`config.mk`:
```
export PLATFORM = ihp-sg13g2
export DESIGN_NAME = memory_stage
export DESIGN_NICKNAME = d
export VERILOG_FILES = /design/src/rtl/memory_stage.sv
export SDC_FILE = /design/constraint.sdc
export NUM_CORES = 1
export LEC_CHECK = 0
export BUFFER_PORTS_ARGS = -buffer_cell sg13g2_buf_1
export CORE_MARGIN = 20
export CORE_UTILIZATION = 47
export DETAILED_ROUTE_END_ITERATION = 7
export PLACE_DENSITY = 0.71
export SYNTH_ARGS = -nofsm -noshare
export SYNTH_HDL_FRONTEND = slang
export SYNTH_SLANG_ARGS = --single-unit
```
`constraint.sdc`:
```
create_clock -name clk -period 3.8 [get_ports clk]
set_clock_uncertainty 0.15 [all_clocks]
set_input_delay 0 -clock clk [delete_from_list [all_inputs] [get_ports clk]]
set_output_delay 0 -clock clk [all_outputs]
set_load 0.02 [all_outputs]
```
`src/rtl/memory_stage.sv`:
```
// Memory stage: issues aligned data-memory requests, steers store lanes,
// extends load data and registers the write-back bundle.
module memory_stage #(
  parameter int WORD_W = 32,
  parameter int REG_W  = 5
) (
  input  logic              clk,
  input  logic              rst,
  input  logic              execute_memory_v,
  input  logic [REG_W-1:0]  execute_memory_rs1,
  input  logic [REG_W-1:0]  execute_memory_rs2,
  input  logic [REG_W-1:0]  execute_memory_rd,
  input  logic              execute_memory_rd_w_v,
  input  logic [WORD_W-1:0] execute_memory_result,
  input  logic [WORD_W-1:0] execute_memory_rs2_data,
  input  logic              execute_memory_ld_v,
  input  logic              execute_memory_st_v,
  input  logic [2:0]        execute_memory_ldop,
  input  logic [1:0]        execute_memory_strop,
  output logic              memory_stall,
  output logic              dmem_req_v,
  input  logic              dmem_req_ready,
  output logic              dmem_req_we,
  output logic [WORD_W-1:0] dmem_req_addr,
  output logic [WORD_W-1:0] dmem_req_wdata,
  output logic [3:0]        dmem_req_wmask,
  input  logic              dmem_resp_v,
  input  logic [WORD_W-1:0] dmem_resp_data,
  output logic              memory_writeback_v,
  output logic [REG_W-1:0]  memory_writeback_rs1,
  output logic [REG_W-1:0]  memory_writeback_rs2,
  output logic [REG_W-1:0]  memory_writeback_rd,
  output logic              memory_writeback_rd_w_v,
  output logic [WORD_W-1:0] memory_writeback_data,
  output logic              memory_writeback_misalign
);

  typedef enum logic [1:0] {
    S_IDLE,
    S_REQ,
    S_WAIT
  } state_t;

  state_t r_state, w_nstate;

  logic [REG_W-1:0]  r_rs1, r_rs2, r_rd;
  logic              r_rd_w_v, r_we;
  logic [WORD_W-1:0] r_addr, r_wdata;
  logic [3:0]        r_wmask;
  logic [2:0]        r_ldop;

  logic              r_wb_v, r_wb_rdw, r_wb_mis;
  logic [REG_W-1:0]  r_wb_rs1, r_wb_rs2, r_wb_rd;
  logic [WORD_W-1:0] r_wb_data;

  logic              w_mem, w_mis, w_stall;
  logic              w_done, w_cap;
  logic [1:0]        w_size;
  logic [WORD_W-1:0] w_wdata, w_lsh, w_ext;
  logic [3:0]        w_wmask;
  logic [REG_W-1:0]  w_d_rs1, w_d_rs2, w_d_rd;
  logic              w_d_rdw, w_d_mis;
  logic [WORD_W-1:0] w_d_data;

  assign w_mem  = execute_memory_ld_v | execute_memory_st_v;
  // load wins when both flags are set
  assign w_size = execute_memory_ld_v ? execute_memory_ldop[1:0]
                                      : execute_memory_strop;
  assign w_mis  = ((w_size == 2'b01) & execute_memory_result[0])
                | (w_size[1] & (|execute_memory_result[1:0]));

  always_comb begin
    w_wdata = execute_memory_rs2_data;
    w_wmask = 4'hf;
    unique case (1'b1)
      (w_size == 2'b00): begin
        w_wdata = {4{execute_memory_rs2_data[7:0]}};
        w_wmask = 4'b0001 << execute_memory_result[1:0];
      end
      (w_size == 2'b01): begin
        w_wdata = {2{execute_memory_rs2_data[15:0]}};
        w_wmask = 4'b0011 << execute_memory_result[1:0];
      end
      default: ;
    endcase
  end

  assign w_lsh = dmem_resp_data >> {r_addr[1:0], 3'b000};

  always_comb begin
    w_ext = dmem_resp_data;
    unique case (1'b1)
      (r_ldop[1:0] == 2'b00):
        w_ext = {{(WORD_W-8){~r_ldop[2] & w_lsh[7]}}, w_lsh[7:0]};
      (r_ldop[1:0] == 2'b01):
        w_ext = {{(WORD_W-16){~r_ldop[2] & w_lsh[15]}}, w_lsh[15:0]};
      default: ;
    endcase
  end

  always_comb begin
    w_nstate = r_state;
    w_stall  = 1'b0;
    w_done   = 1'b0;
    w_cap    = 1'b0;
    w_d_rs1  = r_rs1;
    w_d_rs2  = r_rs2;
    w_d_rd   = r_rd;
    w_d_rdw  = 1'b0;
    w_d_mis  = 1'b0;
    w_d_data = r_addr;
    unique case (r_state)
      S_IDLE: begin
        if (execute_memory_v) begin
          w_d_rs1  = execute_memory_rs1;
          w_d_rs2  = execute_memory_rs2;
          w_d_rd   = execute_memory_rd;
          w_d_data = execute_memory_result;
          if (!w_mem) begin
            w_done  = 1'b1;
            w_d_rdw = execute_memory_rd_w_v;
          end else if (w_mis) begin
            w_done  = 1'b1;
            w_d_mis = 1'b1;
          end else begin
            w_cap    = 1'b1;
            w_stall  = 1'b1;
            w_nstate = S_REQ;
          end
        end
      end
      S_REQ: begin
        if (dmem_req_ready && r_we) begin
          w_done   = 1'b1;
          w_nstate = S_IDLE;
        end else begin
          w_stall = 1'b1;
          if (dmem_req_ready) w_nstate = S_WAIT;
        end
      end
      S_WAIT: begin
        if (dmem_resp_v) begin
          w_done   = 1'b1;
          w_d_rdw  = r_rd_w_v;
          w_d_data = w_ext;
          w_nstate = S_IDLE;
        end else begin
          w_stall = 1'b1;
        end
      end
      default: w_nstate = S_IDLE;
    endcase
  end

  always_ff @(posedge clk or negedge rst) begin
    if (!rst) begin
      r_state   <= S_IDLE;
      r_rs1     <= '0;
      r_rs2     <= '0;
      r_rd      <= '0;
      r_rd_w_v  <= 1'b0;
      r_we      <= 1'b0;
      r_addr    <= '0;
      r_wdata   <= '0;
      r_wmask   <= '0;
      r_ldop    <= '0;
      r_wb_v    <= 1'b0;
      r_wb_rdw  <= 1'b0;
      r_wb_mis  <= 1'b0;
      r_wb_rs1  <= '0;
      r_wb_rs2  <= '0;
      r_wb_rd   <= '0;
      r_wb_data <= '0;
    end else begin
      r_state <= w_nstate;
      r_wb_v  <= w_done;
      if (w_cap) begin
        r_rs1    <= execute_memory_rs1;
        r_rs2    <= execute_memory_rs2;
        r_rd     <= execute_memory_rd;
        r_rd_w_v <= execute_memory_rd_w_v;
        r_we     <= execute_memory_st_v & ~execute_memory_ld_v;
        r_addr   <= execute_memory_result;
        r_wdata  <= w_wdata;
        r_wmask  <= w_wmask;
        r_ldop   <= execute_memory_ldop;
      end
      if (w_done) begin
        r_wb_rs1  <= w_d_rs1;
        r_wb_rs2  <= w_d_rs2;
        r_wb_rd   <= w_d_rd;
        r_wb_rdw  <= w_d_rdw;
        r_wb_mis  <= w_d_mis;
        r_wb_data <= w_d_data;
      end
    end
  end

  assign memory_stall   = w_stall;
  assign dmem_req_v     = (r_state == S_REQ);
  assign dmem_req_we    = dmem_req_v & r_we;
  assign dmem_req_addr  = dmem_req_v ? {r_addr[WORD_W-1:2], 2'b00} : '0;
  assign dmem_req_wdata = dmem_req_we ? r_wdata : '0;
  assign dmem_req_wmask = dmem_req_we ? r_wmask : 4'h0;

  assign memory_writeback_v        = r_wb_v;
  assign memory_writeback_rs1      = r_wb_rs1;
  assign memory_writeback_rs2      = r_wb_rs2;
  assign memory_writeback_rd       = r_wb_rd;
  assign memory_writeback_rd_w_v   = r_wb_rdw;
  assign memory_writeback_data     = r_wb_data;
  assign memory_writeback_misalign = r_wb_mis;

endmodule

```
# Word-level counts from Yosys, hierarchy flattened
# Cells that the tools add are included.
# totals
output_inout_bits	121
regBits	140
wordCells	88
inputBits	124
# op_classes
reduce_logical	6
muxes	43
n_shift	3
n_bitwise	10
eq_ne	9
# ops
op	n
case mux 32 bit (2 select lines)	3
2-to-1 mux 32 bit	4
right shift 32 x 5 -> 16 bit	1
2-to-1 mux 5 bit	6
2-to-1 mux 1 bit	17
2-to-1 mux 2 bit	7
!= test 2 bit (second input constant)	4
case mux 4 bit (2 select lines)	1
bitwise AND 1 bit	6
equality test 2 x 1 -> 1 bit (second input constant)	3
logical NOT 2 bit	3
case mux 1 bit (3 select lines)	2
case mux 2 bit (3 select lines)	1
AND reduction 5 bit	1
2-to-1 mux 4 bit	1
left shift 1 x 2 -> 4 bit (first input constant)	1
left shift 2 x 2 -> 4 bit (first input constant)	1
!= test 3 x 1 -> 1 bit (second input constant)	1
equality test 2 bit (second input constant)	1
inverter 1 bit	2
OR 1 bit	2
case mux 1 bit (2 select lines)	1
OR reduction 2 bit	1
logical AND 1 bit	1

# Depth between registers and ports, before layout
# Gate-level depths: netlist (run 1).
# logic_depth
ltp_word	8
mapped_depth	11
ltp_nobuf	8

# Worst setup path before layout (run 1)
# Ideal clock, no wire load.
# synth_path
path_type	register to register
start	register r_state[1]
end	register r_wb_data[1], in the netlist memory_writeback_data[1]
setup_time_ps	122
path_stages_with_launch	10
slack_ps	2503
path_buffers	3
period_less_slack_ps	1297
t_arrival_ps	1025
required_ps	3528
path_cell_list	dfrbpq_1 -> buf_8 -> nor2b_2 -> nand2_2 -> and2_1 -> and2_2 -> buf_8 -> inv_16 -> buf_16 -> mux2_1
# synth_between
elab_chain_len	2
elab_cells_between_ends	5
cone_classes	eq/ne (2); mux (2); reduce/logical (1)
# synth_rtl
item	line	source
start, declared	44	state_t r_state, w_nstate;
start signal, assigned	175	r_state <= w_nstate;
equality test 2 bit, or another cell as far along	112	unique case (r_state)
case mux 1 bit (3 select lines) or case mux 32 bit (2 select lines) (tied branches)	112	
end signal, assigned	194	r_wb_data <= w_d_data;
end, declared	54	logic [WORD_W-1:0] r_wb_data;
# Several ways; a longest one is shown, not always the timed one.
# A chain may end at the register's enable or synchronous reset.

# Final worst setup path (run 1)
# layout_path
start	register r_addr[0]
end	register r_wb_data[10], in the netlist memory_writeback_data[10]
# layout_between
elab_chain_len	5
# layout_rtl
item	line	source
start, declared	48	logic [WORD_W-1:0] r_addr, r_wdata;
start signal, assigned	183	r_addr <= execute_memory_result;
right shift 32 x 5 -> 16 bit (*)	88	assign w_lsh = dmem_resp_data >> {r_addr[1:0], 3'b000};
bitwise AND 1 bit	94	w_ext = {{(WORD_W-8){~r_ldop[2] & w_lsh[7]}}, w_lsh[7:0]};
case mux 32 bit (2 select lines) (*)	92	unique case (1'b1)
2-to-1 mux 32 bit (*)	142	if (dmem_resp_v) begin
case mux 32 bit (2 select lines) (*)	112	
# Every way passes the cells marked *; elsewhere a longest branch is shown, timed or not.

==> results of run 1 <==
-- placed cells by master, fill, tap and decap left out --
master | synthesis | final
buf_1 | 26 | 333
dlygate4sd3_1 | 0 | 149
dfrbpq_1 | 140 | 140
mux2_1 | 132 | 132
a22oi_1 | 74 | 74
and2_1 | 72 | 72
inv_1 | 54 | 66
o21ai_1 | 46 | 46
nor2_1 | 38 | 38
buf_8 | 8 | 33
a221oi_1 | 30 | 30
nand2_1 | 29 | 29
buf_16 | 4 | 16
nor2b_1 | 15 | 15
a21oi_1 | 14 | 14
a21o_1 | 13 | 13
nand2b_1 | 11 | 11
nand3_1 | 9 | 9
nor3_1 | 5 | 5
nand2_2 | 3 | 3
inv_2 | 2 | 2
nor2b_2 | 2 | 2
nand3b_1 | 2 | 2
tielo | 1 | 2
or2_1 | 1 | 1
a21o_2 | 1 | 1
and2_2 | 1 | 1
inv_16 | 1 | 1
nor4_1 | 1 | 1
-- power groups by stage --
stage          logic [µW]  registers (µW)  clock network, µW
6_report             2090            3310               1800
5_1_grt              2260            3370               1880
3_5_place_dp         1900            3310                  0
2_1_floorplan        1310            3330                  0
4_1_cts              2060            3300               1800
3_3_place_gp         1870            3300                  0
-- worst reg2reg max path, stage delays in order (launching register included) --
cell and delay (ns):
dfrbpq_1 0.25, buf_1 0.15, buf_1 0.17, buf_1 0.19, nor2b_1 0.23, a22oi_1 0.13
o21ai_1 0.10, dlygate4sd3_1 0.40, o21ai_1 0.08, dlygate4sd3_1 0.42, a22oi_1 0.08
-- routing by layer --
metal / part of all wire / up-vias / track usage
Metal1: - / 3740 / -
Metal2: 0.51 / 3621 / 0.287
Metal3: 0.45 / 285 / 0.180
Metal4: 0.042 / 6 / 0.00178
Metal5: 0.00048 / - / 0
-- worst paths after layout --
kind,startpoint,endpoint,slack [ns]
max,r_addr[0],memory_writeback_data[10],1.31
min,dmem_resp_v,memory_writeback_data[13],0.02
max reg2reg,r_addr[0],memory_writeback_data[10],1.31
min reg2reg,memory_writeback_rd_w_v,memory_writeback_rd_w_v,0.14
max in group asynchronous,rst,memory_writeback_data[14],2.29
min in group asynchronous,rst,memory_writeback_rs1[0],0.16
-- kinds of logic (layout without fill, tap and decap cells) --
family,count (synthesis),count (layout)
AND/OR/NAND/NOR,189,189
AO/OA/AOI/OAI,178,178
flip-flops,140,140
multiplexers,132,132
buffers and inverters,122,600
other,1,2
-- through the flow --
step | instance area, µm² | power, µW | cells | utilization
finish | 19600 | 7200 | 1241 | 0.684
global route | 19600 | 7510 | 1241 | 0.684
CTS | 19600 | 7170 | 1241 | 0.684
detailed placement | 15600 | 5210 | 1031 | 0.545
global placement | 15600 | 5170 | 1031 | 0.545
floorplan | 14000 | 4640 | 763 | -
-- final cells by class --
type / count / area (µm²) / share of cell area
Clock buffer: 49 / 1500 / 0.0767
Clock inverter: 12 / 65.3 / 0.00333
Inverter: 57 / 343 / 0.0175
Multi-Input combinational cell: 499 / 5980 / 0.305
Sequential cell: 140 / 6860 / 0.350
Tie cell: 2 / 14.5 / 0.000740
Timing Repair Buffer: 482 / 4850 / 0.247
==> impl_metrics.env, run 1 <==
export IMPL_drc=0
export IMPL_layout_drive_gt1_share=0.0475
export IMPL_cts_resized_gates=0
export IMPL_slowest_delay_ns=0.42
export IMPL_report_final_slew_viol_count=0
export IMPL_synth_common_cells="140 x dfrbpq_1, 132 x mux2_1, 74 x a22oi_1, 72 x and2_1, 54 x inv_1"
export IMPL_wl_metal2_mm=20.1
export IMPL_synth_compound_area_frac=0.140
export IMPL_tightest_slew_ns=0.395
export IMPL_setup_violations=0
export IMPL_rows=44
export IMPL_switchingPower_uw=1960
export IMPL_first_pass_iters=4
export IMPL_place_congestion=0.616
export IMPL_num_vias=7652
export IMPL_avgViaCountPerCell=6.17
export IMPL_violations="max-fanout violations"
export IMPL_yosysSeqAreaShare=0.490
export IMPL_crit_chain="buf_1, buf_1, buf_1, nor2b_1, a22oi_1, o21ai_1, dlygate4sd3_1, o21ai_1, dlygate4sd3_1, a22oi_1"
export IMPL_diodes=0
export IMPL_wire_per_inst_um=31.8
export IMPL_area_delta_synth_final_pct=40.0
export IMPL_synth_main_ff_cell="dfrbpq_1"
export IMPL_period_minus_slack_ns=2.49
export IMPL_critPathRequiredTime_ns=3.89
export IMPL_hold_viol_final=0
export IMPL_drv_cap=0
export IMPL_pwr_share_seq=0.460
export IMPL_pwr_share_clk=0.250
export IMPL_antenna_found_initial=0
export IMPL_track_usage=0.114
export IMPL_tap_cells=0
export IMPL_hold_ws_ns=0.0238
export IMPL_ys_ff_latch=140
export IMPL_die_h_um=213
export IMPL_cts_tree="built"
export IMPL_clock_latency_ns=0.37
export IMPL_first_global_vias=7821
export IMPL_clock_sinks=140
export IMPL_ctsHoldBuffers=149
export IMPL_grt_max_degree=17
export IMPL_slew_limit_headroom=0.843
export IMPL_nFillCells=1283
export IMPL_die_area_mm2=0.0452
export IMPL_ant_nets=0
export IMPL_start_kind="flip-flop"
export IMPL_die_w_um=213
export IMPL_cts_root_buf="buf_8"
export IMPL_initial_core_util=0.489
export IMPL_fmax_ghz=0.401
export IMPL_whs_path_depth=5
export IMPL_cts_max_level=5
export IMPL_synth_warnings=1
export IMPL_nNetsFinal=1355
export IMPL_numCtsBuffers=49
export IMPL_overflow=0
export IMPL_drt_iter0_markers=482
export IMPL_setup_ws_ns=1.31
export IMPL_power_leakage_uw=0.746
export IMPL_coreArea_mm2=0.0287
export IMPL_path_buf_inv=5
export IMPL_switching_share=0.273
export IMPL_avgSynthCellArea_um2=18.4
export IMPL_routed_wl_metal4_mm=1.65
export IMPL_netlist_area_mm2=0.0140
export IMPL_synth_comb_area_leader="multiplexers"
export IMPL_yosys_mux_area_fraction=0.171
export IMPL_cp_max_fo=8
export IMPL_cp_arrival_ns=2.58
export IMPL_synth_top_area_share=0.490
export IMPL_yosys_area_share_simple=0.115
export IMPL_fin_tns_setup_ns=0
export IMPL_endpoint_kind="flip-flop"
export IMPL_p_int_uw=5240
export IMPL_cts_setup_buffers=0
export IMPL_place_ws_ns=1.78
export IMPL_rsz0062_at_grt="false"
export IMPL_slowest_stage="dlygate4sd3_1"
export IMPL_hp_class="in -> reg"
export IMPL_clock_path_buffers=3
export IMPL_status="finished, violations left"
export IMPL_r2r_cells=10
export IMPL_grt_pass1_wl_mm=58.4
export IMPL_crit_type="reg -> reg"
export IMPL_fin_crit_sh=0.656
export IMPL_drv_fanout=1
export IMPL_routed_wl_mm=39.4
export IMPL_cpMostUsedCell="buf_1"
export IMPL_clk_pin_slew_ns=0.03
export IMPL_ys_types=30
export IMPL_yosys_area_top_type="dfrbpq_1"
export IMPL_worst_path_stages=10
export IMPL_portBuffers=242
export IMPL_pwr_share_comb=0.290
export IMPL_yosysMostFrequentCell="dfrbpq_1"
export IMPL_synth_area_top_cells="dfrbpq_1 49%, mux2_1 17%, a22oi_1 5.7%"
export IMPL_synth_xor_area_share=0
export IMPL_crit_family="buffers and inverters"
export IMPL_dr_wl_metal3_mm=17.6
export IMPL_dp_hpwl_mm=28.0
export IMPL_synthCells=762
export IMPL_io_pins=245
export IMPL_worst_ir_drop_vdd_mv=6.11
export IMPL_powerDensity_mw_per_mm2=367
(Power assumes the default switching activity.)
==> run 2: changes to the inputs <==
--- a/config.mk
+++ b/config.mk
@@ -5,11 +5,12 @@
 export SDC_FILE = /design/constraint.sdc
 export NUM_CORES = 1
 export LEC_CHECK = 0
+export ABC_AREA = 1
 export BUFFER_PORTS_ARGS = -buffer_cell sg13g2_buf_1
 export CORE_MARGIN = 20
 export CORE_UTILIZATION = 47
 export DETAILED_ROUTE_END_ITERATION = 7
-export PLACE_DENSITY = 0.71
+export PLACE_DENSITY = 0.7
 export SYNTH_ARGS = -nofsm -noshare
 export SYNTH_HDL_FRONTEND = slang
 export SYNTH_SLANG_ARGS = --single-unit
==> constraint.sdc (replaced) <==
create_clock -name clk -period 2.3 [get_ports clk]
set_clock_uncertainty 0.15 [all_clocks]
set_input_delay 0 -clock clk [delete_from_list [all_inputs] [get_ports clk]]
set_output_delay 0 -clock clk [all_outputs]
set_load 0.02 [all_outputs]
==> run 2 against run 1 <==
  * The flow still finishes with violations (max-fanout violations)
  * Worst setup slack got worse by 1.1 ns
  * First-iteration DRC count fell by 2.3%
  * Clock power rose by 65%
  * Cell count rose by 23%
  * Via count rose by 13%
  * Critical path depth did not move
  * Sequential share of layout area fell by 1.3 points
  * Die area rose by 3.8%
  * Combinational power rose by 75%
  * Synthesized cell count rose by 35%
  * Synthesized area rose by 4.7%
  * Sequential power rose by 60%
  * Critical path type unchanged
  * Critical endpoint is now r_wmask[0]
  * Largest cell class unchanged
==> impl_metrics.env, run 2 <==
export IMPL_dp_hpwl_mm=30.3
export IMPL_start_kind="flip-flop"
export IMPL_rows=46
export IMPL_drv_fanout=1
export IMPL_worst_path_stages=10
export IMPL_fin_util=0.664
export IMPL_report_final_slew_viol_count=0
export IMPL_wire_per_inst_um=26.6
export IMPL_synth_main_ff_cell="dfrbpq_1"
export IMPL_die_w_um=217
export IMPL_crit_chain="nor2_1, nand2_2, nor2b_1, nand3_1, inv_2, buf_1, buf_1, o21ai_1, dlygate4sd3_1, o21ai_1"
export IMPL_cp_max_fo=8
export IMPL_r2r_cells=10
export IMPL_avgViaCountPerCell=5.69
export IMPL_period_minus_slack_ns=2.07
export IMPL_status="finished, violations left"
export IMPL_fin_crit_sh=0.898
export IMPL_endpoint_kind="flip-flop"
export IMPL_tightest_slew_ns=0.332
export IMPL_path_buf_inv=4
export IMPL_place_congestion=0.608
export IMPL_gr_usage_metal4=0.00439
export IMPL_drv_cap=0
export IMPL_critPathRequiredTime_ns=2.39
export IMPL_routed_wl_mm=40.4
export IMPL_grt_max_degree=17
export IMPL_grt_busiest_layer="Metal2"
export IMPL_nNetsFinal=1635
export IMPL_r2r_start="r_state[1]"
export IMPL_diodes=0
export IMPL_synth_common_cells="250 x nand2_1, 140 x dfrbpq_1, 98 x o21ai_1, 88 x nor2_1, 86 x inv_1"
export IMPL_netlist_area_mm2=0.0147
export IMPL_synth_area_top_cells="dfrbpq_1 47%, nand2_1 12%, o21ai_1 6.1%"
export IMPL_powerDensity_mw_per_mm2=586
export IMPL_synthCells=1025
export IMPL_r2r_end="r_wmask[0]"
export IMPL_yosysMostFrequentCell="nand2_1"
export IMPL_cp_endpoint="r_wmask[0]"
export IMPL_nFillCells=1526
export IMPL_r2r_setup_slack_ns=0.23
export IMPL_coreArea_mm2=0.0306
export IMPL_overflow=0
export IMPL_use_metal2=0.291
export IMPL_critPathLaunch="r_state[1]"
export IMPL_tap_cells=0
export IMPL_cts_root_buf="buf_8"
export IMPL_ys_types=28
export IMPL_layout_commonest_cell="buf_1"
export IMPL_hp_class="in -> reg"
export IMPL_power_leakage_uw=0.806
export IMPL_cts_max_level=5
export IMPL_synth_warnings=1
export IMPL_cp_arrival_ns=2.15
export IMPL_cts_setup_buffers=0
export IMPL_num_vias=8657
export IMPL_avgSynthCellArea_um2=14.3
export IMPL_area_delta_synth_final_pct=38.6
export IMPL_clk_pin_slew_ns=0.02
export IMPL_violations="max-fanout violations"
export IMPL_first_global_vias=8739
export IMPL_yosysSeqAreaShare=0.467
export IMPL_crit_family="buffers and inverters"
export IMPL_grt_pass1_wl_mm=62.0
export IMPL_synth_top_area_share=0.467
export IMPL_hold_viol_final=0
export IMPL_portBuffers=242
export IMPL_clock_sinks=140
export IMPL_crit_type="reg -> reg"
export IMPL_numCtsBuffers=49
export IMPL_first_pass_iters=4
export IMPL_setup_violations=0
export IMPL_initial_core_util=0.479
export IMPL_most_common_layout_cells="354 x buf_1, 249 x nand2_1, 143 x dlygate4sd3_1, 140 x dfrbpq_1, 98 x o21ai_1"
export IMPL_slowest_stage="dlygate4sd3_1"
export IMPL_slew_limit_headroom=0.868
export IMPL_fmax_ghz=0.484
export IMPL_grtUsagemetal3=0.176
export IMPL_die_h_um=217
export IMPL_ant_nets=0
export IMPL_slowest_delay_ns=0.40
export IMPL_drt_iter0_markers=471
export IMPL_track_usage=0.115
export IMPL_cts_tree="built"
export IMPL_die_area_mm2=0.0470
export IMPL_layout_drive_gt1_share=0.101
export IMPL_clock_path_buffers=3
export IMPL_ys_ff_latch=140
export IMPL_rsz0062_at_grt="false"
export IMPL_fin_tns_setup_ns=0
export IMPL_drc=0
export IMPL_worst_ir_drop_vdd_mv=13.6
export IMPL_io_pins=245
export IMPL_yosys_area_top_type="dfrbpq_1"
export IMPL_antenna_found_initial=0
export IMPL_clock_latency_ns=0.37
## run 2: cell count changes after synthesis, moves of 39 or more
cell     previous run  this run
mux2_1            132        13
nand2_1            29       250
o21ai_1            46        98
nor2_2              0        40
a21oi_1            14        67
and2_1             72         2
nand3_1             9        48
a22oi_1            74        13
nor2_1             38        88
## run 2: worst reg2reg max path, stage delays in order (launching register included)
cell,delay [ns]
dfrbpq_1,0.20
nor2_1,0.14
nand2_2,0.16
nor2b_1,0.12
nand3_1,0.20
inv_2,0.11
buf_1,0.15
buf_1,0.19
o21ai_1,0.08
dlygate4sd3_1,0.40
o21ai_1,0.04
## run 2: power breakdown
part	switching [µW]	total, µW	internal, µW
clock network	896	2970	2080
registers	415	5290	4870
logic	2250	3660	1410
total	3560	11900	8350
## run 2: kinds of logic (layout without fill, tap and decap cells)
| group | count (synthesis) | after routing | share of synthesized area |
|---|---|---|---|
| muxes | 13 | 13 | 0.0161 |
| and+or+nand+nor | 495 | 495 | 0.272 |
| DFF | 140 | 140 | 0.467 |
| buffers and inverters | 161 | 656 | 0.0959 |
| AOI/OAI and AO/OA | 215 | 215 | 0.148 |
| other | 1 | 2 | 0.000495 |
## run 2: cell type report
cell class	count	area [µm²]	share of cell area
flip-flops and latches	140	6860	0.337
inverters	94	543	0.0267
clock buffers	49	1500	0.0739
multi-input cells	723	6400	0.315
clock inverters	12	65.3	0.00321
tie cells	2	14.5	0.000714
repair buffers	501	4950	0.243
## run 2: stage by stage
stage	cells	hold slack [ns]	setup slack (ns)	power, µW	area [µm²]
floorplan	1026	-0.0682	0.925	7710	14700
global placement	1317	0.0368	0.524	8630	16400
finish	1521	0.0266	0.234	11900	20300
detailed placement	1317	0.0363	0.386	8700	16400
CTS	1521	0.000908	0.0931	11900	20300
global route	1521	0.0292	0.0369	12500	20300
## run 2: routing by layer
layer   wire length, µm  up-vias
Metal1                -     4376
Metal2            20500     3941
Metal3            17700      340
Metal4             2170        0
Metal5                0        -
## run 2: repair_timing
| action | 4_1_cts | 5_1_grt |
|---|---|---|
| setup endpoints to repair | 0 | 1 |
| resized for setup | 0 | 2 |
| endpoints found under the hold margin | 153 | 0 |
| hold buffers | 143 | 0 |
## run 2: how the worst min path moves through the flow
stage,slack (ns),to,cells after the start,startpoint
6_report,0.03,r_wmask[2],7,execute_memory_strop[0]
4_1_cts,0.0009,r_wmask[2],7,execute_memory_strop[0]
5_1_grt,0.03,r_rd[0],4,execute_memory_rd[0]
2_1_floorplan,-0.07,r_state[0],1,dmem_req_ready
3_5_place_dp,0.04,r_rd[0],3,execute_memory_rd[0]
3_3_place_gp,0.04,r_addr[28],3,execute_memory_result[28]
==> run 3: changes to the inputs <==
==> constraint.sdc (replaced) <==
create_clock -name clk -period 2.65 [get_ports clk]
set_clock_uncertainty 0.15 [all_clocks]
set_input_delay 0 -clock clk [delete_from_list [all_inputs] [get_ports clk]]
set_output_delay 0 -clock clk [all_outputs]
set_load 0.02 [all_outputs]
==> run 3 against run 2 <==
  * The flow still finishes with violations (max-fanout violations)
  * Critical path depth shrank 2
  * First-iteration DRC count shrank 8.7%
  * Register-to-register slack gained 0.40 ns
  * Combinational power shrank 14%
  * Sequential power shrank 13%
  * Die area is the same
  * Design area shrank 0.42%
  * Via count shrank 3.5%
  * Global-route usage shrank 0.096 points
  * Clock power shrank 13%
  * Cell count shrank 0.39%
  * Critical endpoint is now memory_stall
  * Highest routed layer unchanged
==> impl_metrics.env, run 3 (same netlist as run 2, synthesis figures left out) <==
export IMPL_layout_drive_gt1_share=0.0970
export IMPL_path_buf_inv=3
export IMPL_wl_metal2_mm=20.8
export IMPL_dp_hpwl_mm=30.3
export IMPL_nFillCells=1561
export IMPL_overflow=0
export IMPL_crit_chain="nor2_1, nand2_1, nor2b_1, nand3_1, buf_1, buf_1, nand3b_1, buf_1"
export IMPL_grt_pass1_wl_mm=61.3
export IMPL_die_w_um=217
export IMPL_power_leakage_uw=0.799
export IMPL_dp_cells=1313
export IMPL_antenna_found_initial=0
export IMPL_status="finished, violations left"
export IMPL_cts_resized_gates=0
export IMPL_dr_wl_metal3_mm=17.6
export IMPL_ctsHoldBuffers=140
export IMPL_place_area_mm2=0.0164
export IMPL_instances_no_fill=1515
export IMPL_most_common_layout_cells="354 x buf_1, 250 x nand2_1, 141 x dlygate4sd3_1, 140 x dfrbpq_1"
export IMPL_clock_sinks=140
export IMPL_cpMostUsedCell="buf_1"
export IMPL_seqCellArea_mm2=0.00686
export IMPL_r2r_setup_slack_ns=0.63
export IMPL_io_pins=245
export IMPL_cts_tree="built"
export IMPL_rows=46
export IMPL_grt_max_degree=17
export IMPL_start_kind="flip-flop"
export IMPL_period_minus_slack_ns=2.09
export IMPL_tightest_slew_ns=0.331
export IMPL_nNetsFinal=1629
export IMPL_setup_ws_ns=0.556
export IMPL_cp_max_fo=8
export IMPL_violations="max-fanout violations"
export IMPL_diodes=0
export IMPL_critPathRequiredTime_ns=2.50
export IMPL_die_h_um=217
export IMPL_routed_wl_metal4_mm=1.66
export IMPL_clk_pin_slew_ns=0.03
export IMPL_slowest_delay_ns=0.27
export IMPL_powerDensity_mw_per_mm2=509
export IMPL_routed_wl_mm=40.1
export IMPL_place_congestion=0.606
export IMPL_coreArea_mm2=0.0306
export IMPL_fin_crit_sh=0.790
export IMPL_drc=0
export IMPL_crit_type="reg -> out"
export IMPL_p_total_uw=10300
export IMPL_num_vias=8357
export IMPL_setup_violations=0
export IMPL_slowest_stage="nand2_1"
export IMPL_report_final_slew_viol_count=0
export IMPL_clock_latency_ns=0.37
export IMPL_cp_arrival_ns=1.94
export IMPL_multi_input_area_mm2=0.00640
export IMPL_avgViaCountPerCell=5.52
export IMPL_first_global_vias=8509
export IMPL_track_usage=0.114
export IMPL_layout_commonest_cell="buf_1"
export IMPL_drv_fanout=1
export IMPL_numCtsBuffers=49
export IMPL_fin_tns_setup_ns=0
export IMPL_first_pass_iters=4
export IMPL_crit_family="simple AND/OR/NAND/NOR gates"
export IMPL_cts_root_buf="buf_8"
export IMPL_drv_cap=0
export IMPL_topRoutingLayerUsed="Metal4"
export IMPL_final_area_mm2=0.0203
export IMPL_portBuffers=242
export IMPL_die_area_mm2=0.0470
export IMPL_hold_viol_final=0
export IMPL_tap_cells=0
export IMPL_ant_nets=0
export IMPL_rsz0062_at_grt="false"
export IMPL_endpoint_kind="output pin"
export IMPL_cts_max_level=5
export IMPL_wire_per_inst_um=26.5
export IMPL_area_delta_synth_final_pct=38.0
export IMPL_worst_ir_drop_vdd_mv=21.5
export IMPL_slew_limit_headroom=0.868
export IMPL_drt_iter0_markers=430
export IMPL_hp_class="in -> async"
export IMPL_clock_path_buffers=3
export IMPL_initial_core_util=0.479
export IMPL_place_ws_ns=0.646
export IMPL_fmax_ghz=0.477
export IMPL_cts_setup_buffers=0
run 3: cell types whose count changed in the layout (fill, tap and decap cells not counted), sizes merged:
cell / previous run / this run
buf: 407 / 403
dlygate4sd3: 143 / 141
run 3: routing by layer:
layer,GRT usage,vias up
Metal1,-,4361
Metal2,0.286,3768
Metal3,0.177,228
Metal4,0.00383,0
Metal5,0,-
run 3: where the power goes:
| group | internal [µW] | switching (µW) | total [µW] |
|---|---|---|---|
| Sequential | 4230 | 358 | 4590 |
| Combinational | 1230 | 1920 | 3150 |
| Clock | 1800 | 772 | 2570 |
| Total | 7260 | 3050 | 10300 |
run 3: final timing paths:
| check | from | endpoint | cells after the start |
|---|---|---|---|
| setup reg to reg | r_state[1] | r_rs2[0] | 9 |
| hold reg to reg | r_addr[25] | r_addr[25] | 2 |
| setup / recovery | r_state[1] | memory_stall | 8 |
| min in group clk | execute_memory_rd[3] | r_rd[3] | 4 |
| hold / removal | rst | memory_writeback_rd[3] | 2 |
| max in group asynchronous | rst | r_addr[21] | 4 |
run 3: worst reg2reg max path: cells and delay by family, from the launching register on:
kind	cells	stage delay (ns)
and+or+nand+nor	4	0.76
AOI/OAI and AO/OA	1	0.11
DFF	1	0.21
buffers and inverters	4	0.66
run 3: through the flow:
step | hold WS [ns] | utilization
2_1_floorplan | -0.0682 | -
3_3_place_gp | 0.0369 | 0.535
3_5_place_dp | 0.0383 | 0.535
4_1_cts | 0.0107 | 0.661
5_1_grt | 0.00787 | 0.661
6_report | 0.00520 | 0.661
run 3: area by class of cell:
class,count,share of cell area
flip-flops and latches,140,0.339
multi-input cells,723,0.316
repair buffers,495,0.241
clock buffers,49,0.0743
inverters,94,0.0267
clock inverters,12,0.00322
tie cells,2,0.000717
